## config.mk

```make
export PLATFORM = asap7
export DESIGN_NAME = fetch_unit
export DESIGN_NICKNAME = d
export VERILOG_FILES = /design/src/rtl/fetch_pkg.sv /design/src/rtl/fetch_unit.sv
export SDC_FILE = /design/constraint.sdc
export NUM_CORES = 1
export LEC_CHECK = 0
export BUFFER_PORTS_ARGS = -buffer_cell BUFx2_ASAP7_75t_R
export CORE_ASPECT_RATIO = 2
export CORE_UTILIZATION = 45
export CORNER = BC
export DETAILED_ROUTE_END_ITERATION = 16
export MAX_ROUTING_LAYER = M5
export PLACE_DENSITY = 0.71
export SETUP_SLACK_MARGIN = 10.0
export SLEW_MARGIN = 10
export SYNTH_ARGS = -nofsm -noshare
export SYNTH_HDL_FRONTEND = slang
export SYNTH_SLANG_ARGS = --single-unit
```

## constraint.sdc

```tcl
# times in ps, capacitances in fF
create_clock -name clk -period 475 [get_ports clk]
set_clock_uncertainty 10 [all_clocks]
set_input_delay 95 -clock clk [delete_from_list [all_inputs] [get_ports clk]]
set_output_delay 95 -clock clk [all_outputs]
set_load 5 [all_outputs]
```

## src/rtl/fetch_pkg.sv

```systemverilog
// rtl/fetch_pkg.sv - shared fetch-stage state type, widths and opcode constants
package fetch_pkg;

  localparam int OPCODE_W   = 6;
  localparam int WORD_BYTES = 4;

  typedef enum logic [1:0] {
    ST_FETCH = 2'd0,
    ST_WAIT  = 2'd1,
    ST_VALID = 2'd2,
    ST_HALT  = 2'd3
  } fetch_state_e;

  // Opcodes decoded by the control logic that consumes instrn_opcode
  localparam logic [OPCODE_W-1:0] OP_RTYPE = 6'h00;
  localparam logic [OPCODE_W-1:0] OP_BEQ   = 6'h04;
  localparam logic [OPCODE_W-1:0] OP_LW    = 6'h23;
  localparam logic [OPCODE_W-1:0] OP_SW    = 6'h2B;

  function automatic logic [31:0] branch_offset(input logic [15:0] imm);
    return {{14{imm[15]}}, imm, 2'b00};
  endfunction

endpackage

```

## src/rtl/fetch_unit.sv

```systemverilog
// rtl/fetch_unit.sv - PC register, fetch handshake FSM and branch adder
// Optional misaligned-PC trap: FETCH_MISALIGN_CHECK_EN
import fetch_pkg::*;

module fetch_unit #(
  parameter logic [31:0] RESET_PC = 32'h0000_0000
) (
  input  logic                clk,
  input  logic                rst,
  output logic                imem_req,
  output logic [31:0]         imem_addr,
  input  logic                imem_ready,
  input  logic                imem_rvalid,
  input  logic [31:0]         imem_rdata,
  output logic [31:0]         instrn,
  output logic [OPCODE_W-1:0] instrn_opcode,
  output logic                instrn_valid,
  output logic [31:0]         address_plus_4,
  output logic [31:0]         branch_address,
  input  logic [31:0]         next_address,
  input  logic                instrn_done,
  output logic [31:0]         retire_count,
  output logic                fetch_error
);

  localparam logic [1:0] S_FETCH = ST_FETCH;
  localparam logic [1:0] S_WAIT  = ST_WAIT;
  localparam logic [1:0] S_VALID = ST_VALID;
`ifdef FETCH_MISALIGN_CHECK_EN
  localparam logic [1:0] S_HALT  = ST_HALT;
`endif

  localparam logic [31:0] WORD_MASK = ~(32'(WORD_BYTES) - 32'd1);

  logic [1:0]  state;
  logic [31:0] pc;

`ifdef FETCH_MISALIGN_CHECK_EN
  logic fetch_error_q;
`endif

  always_ff @(posedge clk) begin
    if (rst) begin
      state        <= S_FETCH;
      pc           <= RESET_PC;
      instrn       <= 32'h0;
      retire_count <= 32'h0;
`ifdef FETCH_MISALIGN_CHECK_EN
      fetch_error_q <= 1'b0;
`endif
    end else begin
      case (state)
        S_FETCH: begin
          if (imem_ready) state <= S_WAIT;
        end
        S_WAIT: begin
          if (imem_rvalid) begin
            instrn <= imem_rdata;
            state  <= S_VALID;
          end
        end
        S_VALID: begin
          if (instrn_done) begin
            retire_count <= retire_count + 32'd1;
`ifdef FETCH_MISALIGN_CHECK_EN
            // Keep the offending address in pc so a debugger can see it
            pc <= next_address;
            if ((next_address & ~WORD_MASK) != 32'h0) begin
              state         <= S_HALT;
              fetch_error_q <= 1'b1;
            end else begin
              state <= S_FETCH;
            end
`else
            pc    <= next_address & WORD_MASK;
            state <= S_FETCH;
`endif
          end
        end
`ifdef FETCH_MISALIGN_CHECK_EN
        S_HALT: state <= S_HALT;
`endif
        default: state <= S_FETCH;
      endcase
    end
  end

  // Request is gated by rst so nothing is issued during a reset cycle
  assign imem_req     = (state == S_FETCH) && !rst;
  assign imem_addr    = pc;
  assign instrn_valid = (state == S_VALID);

  assign instrn_opcode  = instrn[31:32-OPCODE_W];
  assign address_plus_4 = pc + 32'(WORD_BYTES);
  assign branch_address = address_plus_4 + branch_offset(instrn[15:0]);

`ifdef FETCH_MISALIGN_CHECK_EN
  assign fetch_error = fetch_error_q;
`else
  assign fetch_error = 1'b0;
`endif

endmodule

```

==> results of run 1 <==
where the power goes:
group	switching (mW)	internal, mW	leakage [nW]	total, mW
Clock	0.116	0.183	3.01	0.300
Combinational	0.107	0.0952	82.4	0.202
Sequential	0.0119	0.318	15.8	0.330
Total	0.235	0.597	101	0.832
metrics by stage:
stage	TNS, ps	std cells	total power, mW	util [%]
2_1_floorplan	0	941	0.489	-
3_3_place_gp	0	1292	0.533	53.3
3_5_place_dp	0	1292	0.533	53.3
4_1_cts	-185	1324	0.833	55.6
5_1_grt	-296	1334	0.851	56.3
6_report	-151	1334	0.832	56.3
timing repair:
| action | in CTS | in global routing |
|---|---|---|
| setup endpoints to repair | 14 | 19 |
| pin swaps | 17 | 12 |
| gates resized for setup | 36 | 27 |
| setup buffers | 16 | 10 |
metal layers:
layer	vias up	share of wire (%)	routed length, um	global-route usage [%]
M5	0	5.9	170	4.39
M1	3610	-	-	-
M4	149	8.1	232	3.35
M3	529	53	1530	24.2
M6	0	0	0	-
M2	4813	33	933	19.4
M7	-	0	0	-
state kept, by name, indices dropped and copies added, names as in the netlist:
name,cells
retire_count,32
instrn,32
state,2
imem_addr,30
placed cells by master (no fill, tap or decap), types with 20 or more instances in the layout:
master and instances:
BUFx2 210, INVx1 121, NAND2x1 99, DFFHQNx1 95
XNOR2x2 77, OA211x2 72, BUFx3 60, OR3x1 40
AND2x2 40, AND3x1 33, OR4x1 31, OA21x2 30
OR2x2 26, NOR2x1 23, AO21x1 22, BUFx6f 20
cells by family after synthesis:
group                      Yosys count  synth area share [%]
and+or+nand+nor                    338                  28.2
DFF                                 96                  25.0
adders and majority gates            6                 0.768
buffers and inverters              202                  10.2
AOI/OAI and AO/OA                  207                  23.6
other                                1                0.0390
xor gates and xnor gates            85                  12.2
critical path, cell delays in order, from the launching register on:
cell	delay, ps
DFFHQNx2	49
BUFx6f	18
XOR2x2	26
FAx1	16
OA211x2	31
OA33x2	28
OA222x2	25
OR4x1	23
OA211x2	33
OA221x2	28
OA22x2	23
OA22x2	21
XNOR2x1	14
BUFx3	17
final timing paths:
| kind | from | to | slack, ps | depth (start not counted) |
|---|---|---|---|---|
| setup / recovery | imem_addr[2] | branch_address[30] | -29 | 13 |
| hold / removal | state[1] | state[0] | 35 | 1 |
| hold reg to reg | state[1] | state[0] | 35 | 1 |
| setup reg to reg | retire_count[0] | retire_count[31] | 106 | 10 |
layout make-up:
cell class	instances	area, um2	area share (%)
Sequential cell	96	28.0	20.2
Clock buffer	15	3.19	2.30
Multi-Input combinational cell	636	73.2	52.8
Tie cell	7	0.306	0.221
Timing Repair Buffer	292	23.8	17.1
Tap cell	164	4.78	3.45
Inverter	123	5.41	3.90
Clock inverter	1	0.0729	0.0526
==> results.ini, run 1 <==
[sta]
worst_pin_slew_ps = 159
timing.final.crit_share_pct = 106
min_period_ps = 504
max_slew_margin_pct = 50.3
hold_viol = 0
setup_viol = 12
finalMaxSlewViolations = 0
rsz0062_at_grt = true
setup_ws_ps = -29.2
max_freq_mhz = 1980
whs_ps = 35.3

[hold_path]
hold_class = register to register

[worst_setup_path]
critical_path.startpoint_type = register
required_ps = 370
worstSetupPathType = register to output pin
end_kind = output pin
crit_fanout = 5
cp.arrival_ps = 399

[logic_synthesis]
synthFlopType = DFFHQNx1
syn_area_um2 = 112
ys_top_cells_by_area = DFFHQNx1 25%, XNOR2x2 11%, NAND2x1 7.7%
yosysMostFrequentCell = INVx1
syn_area_per_cell_um2 = 0.120
yosys.area.top_type = DFFHQNx1
synth_top_area_share_pct = 25.0
synthArstFlopShare_pct = 0
ys_ff_latch = 96
synth_warnings = 1
synthTopCellsByCount = 122 x INVx1, 99 x NAND2x1, 96 x DFFHQNx1, 77 x XNOR2x2, 72 x OA211x2
syn_inst = 935
ys_seq_area_share_pct = 25.0
synth_cell_types = 46

[placement]
place.gp.congestion = 0.609
dpl_cell_area_um2 = 131
post-place-ws_ps = 9.22
portBuffers = 228
hpwl_mm = 2.31

[layout]
syn_to_final_growth_pct = 23.8
drive_above_1_share_pct = 53.3
fin_nets = 1235
fillers = 1365
n_antenna_cell = 0
final_area_um2 = 139

[global_routing]
grt_pass1_vias = 8486
grt_pass1_wl_mm = 4.32
overflow = 0
grt_use_total_pct = 13.8
grt_max_degree = 63

[run]
drv_cap = 0

[floorplanning]
rows = 82
core_um2 = 246
die_w_um = 13.2
io_pins = 238
initial_core_util_pct = 45.5
fp.dieH_um = 24.3
die-area_um2 = 320

[route]
drt-initial-drc-count = 172
vias = 9101
via_per_inst = 6.82
final_antenna_net_count = 0
drtPass1Iterations = 4
drt_wl_total_mm = 2.87
wl_per_cell_um = 2.15
remaining_drc_errors = 0

[clock_network]
cts_root_buf = BUFx8
cts_tree = built
cts_hold_buf = 0
cts_buffer_depth = 2
cts_buffers = 9
htree_levels = 3
clk_pin_slew_worst_paths_ps = 15
cts.sinks = 96
clock_latency_ps = 43

[pwr]
powerDensity_nw_per_um2 = 6000
ir_worst_vdd_mv = 2.94
p_leak_nw = 101

[outcome]
failed_checks = negative setup slack
status = finished with violations

(Power assumes the default switching activity.)
==> inputs of run 2 (changes only) <==
- CELL_PAD_IN_SITES_DETAIL_PLACEMENT: default -> 0
- CELL_PAD_IN_SITES_GLOBAL_PLACEMENT: default -> 1
- CORE_UTILIZATION: 45 -> 42
- GPL_TIMING_DRIVEN: default -> 0
- PLACE_DENSITY: 0.71 -> default
- PLACE_DENSITY_LB_ADDON: default -> 0.1
==> run 2 against run 1 <==
Power decreased by 1.3%; clock-buffer cell count shrank 1; routed wire length rose by 12%; first-iteration DRC count grew 2.9%; highest routed layer unchanged; non-clock buffer count increased by 82; design area up 5.0%; clock power decreased by 7.7%; sequential share of layout area shrank 0.93 points; largest power group unchanged; die area is 6.3% higher; global-route usage increased by 0.81 points; the flow still finishes with violations (negative setup slack).
==> results.ini, run 2 (synthesis results as in run 1) <==
[clock_network]
cts_hold_buf = 0  ; unchanged
cts_buffer_depth = 2  ; unchanged
cts_tree = built
clock_latency_ps = 43  ; about the same
htree_levels = 3  ; unchanged
cts.sinks = 96  ; unchanged
clk_pin_slew_worst_paths_ps = 14  ; about the same
cts_root_buf = BUFx8
cts_buffers = 9  ; unchanged

[route]
vias = 9408  ; +3.4%
via_per_inst = 6.62  ; -3.0%
drtPass1Iterations = 4  ; unchanged
wl_per_cell_um = 2.26  ; +5.3%
final_antenna_net_count = 0  ; unchanged
remaining_drc_errors = 0  ; unchanged
drt_wl_total_mm = 3.22  ; +12%
drt-initial-drc-count = 177  ; +2.9%

[pwr]
p_leak_nw = 111  ; +9.7%
powerDensity_nw_per_um2 = 5640  ; -6.0%
ir_worst_vdd_mv = 2.62  ; -11%

[global_routing]
top_usage_layer = M3
grtUsagem4_pct = 4.38  ; +1.0 points
grt_pass1_wl_mm = 4.78  ; +11%
grt_pass1_vias = 9023  ; +6.3%
use_m3_pct = 26.1  ; +1.9 points
overflow = 0  ; unchanged
grt_max_degree = 16  ; -75%
grt_use_total_pct = 14.7  ; +0.81 points
use_m2_pct = 20.1  ; +0.64 points

[placement]
post-place-ws_ps = -11.6  ; -20.8 ps
dpl_cell_area_um2 = 134  ; +2.0%
hpwl_mm = 2.61  ; +13%
portBuffers = 228  ; unchanged
place.gp.congestion = 0.618  ; +1.4%

[worst_setup_path]
cp.arrival_ps = 400  ; about the same
crit_fanout = 7  ; +2
critPathTopFamily = compound AO/OA/AOI/OAI gates
worstSetupPathType = register to output pin
critical_path.startpoint_type = register
crit_path_frequent_cell = OR4x1
critPathBufInv = 5  ; +3
cpMaxStageDelayCell = DFFHQNx1
slowest_delay_ps = 40  ; -9 ps
required_ps = 370  ; about the same
cp_cell_sequence = BUFx6f -> OR4x1 -> BUFx6f -> BUFx4 -> BUFx3 -> NOR2x1 -> OA21x2 -> OR4x1 -> OR4x1 -> OA211x2 -> OA221x2 -> OA22x2 -> OA22x2 -> XNOR2x1 -> BUFx3
end_kind = output pin

[layout]
fin_nets = 1317  ; +6.6%
final_area_um2 = 146  ; +5.0%
n_antenna_cell = 0  ; unchanged
drive_above_1_share_pct = 56.2  ; +2.8 points
final-seq-area_um2 = 28.0  ; +0.10%
mostFrequentLayoutCells = 271 x BUFx2, 122 x INVx1, 99 x NAND2x1
final_util_pct = 55.1  ; -1.2 points
syn_to_final_growth_pct = 29.9
fillers = 1547  ; +13%
multi_input_area_um2 = 73.0  ; -0.26%
mostFrequentLayoutCell = BUFx2

[run]
drv_cap = 0  ; unchanged

[floorplanning]
initial_core_util_pct = 42.4  ; -3.0 points
fp.dieH_um = 25.1  ; +3.2%
rows = 85  ; +3.7%
core_um2 = 264  ; +7.2%
die_w_um = 13.5  ; +3.0%
die-area_um2 = 340  ; +6.3%
io_pins = 238  ; unchanged

[sta]
hold_viol = 0  ; unchanged
finalSetupTns_ps = -203  ; -52.1 ps
rsz0062_at_grt = true
setup_viol = 14  ; +2
min_period_ps = 505  ; +0.995 ps
whs_ps = 37.1  ; +1.86 ps
timing.final.crit_share_pct = 106  ; +0.21 points
worst_pin_slew_ps = 50.4  ; -109 ps
finalMaxSlewViolations = 0  ; unchanged
max_slew_margin_pct = 84.2  ; +34 points
max_freq_mhz = 1980  ; -0.20%
setup_ws_ps = -30.2  ; -0.995 ps

[outcome]
status = finished with violations
failed_checks = negative setup slack

[hold_path]
hold_class = register to register

## run 2: metrics by stage
step,total power [mW],std cells
4_1_cts,0.823,1404
2_1_floorplan,0.489,941
6_report,0.821,1422
5_1_grt,0.841,1422
3_3_place_gp,0.540,1339
3_5_place_dp,0.540,1339
## run 2: what timing repair did
action                     in CTS  in global routing
cloned                          0                  1
gates resized for setup        69                 13
setup buffers                  50                 18
setup endpoints to repair      19                 18
pin swaps                      38                 17
## run 2: final cells by class
class	count	area share, %
multi-input cells	636	50.1
repair buffers	296	16.4
flip-flops and latches	96	19.3
clock buffers	14	1.97
plain buffers	78	4.78
inverters	123	3.71
clock inverters	2	0.100
well taps	170	3.41
tie cells	7	0.210
## run 2: path summary, 6_finish.rpt
check | startpoint | end | slack [ps] | cells past startpoint
worst max register to register | retire_count[0] | retire_count[31] | 107 | 10
worst min-delay path | state[1] | state[0] | 37 | 1
worst max-delay path | imem_addr[3] | branch_address[30] | -30 | 15
worst min register to register | state[1] | state[0] | 37 | 1
## run 2: per-layer routing
layer  vias up  share of wire [%]  wire (um)
M1        3772                  -          -
M2        5037                 32       1040
M3         483                 55       1760
M4         116                9.2        295
M5           0                3.7        118
M6           0                  0          0
M7           -                  0          0
## run 2: report_power, final
group | internal, mW | leakage (nW) | switching (mW)
clock network | 0.166 | 2.74 | 0.112
logic | 0.103 | 92.4 | 0.114
registers | 0.318 | 15.9 | 0.00811
total | 0.587 | 111 | 0.234
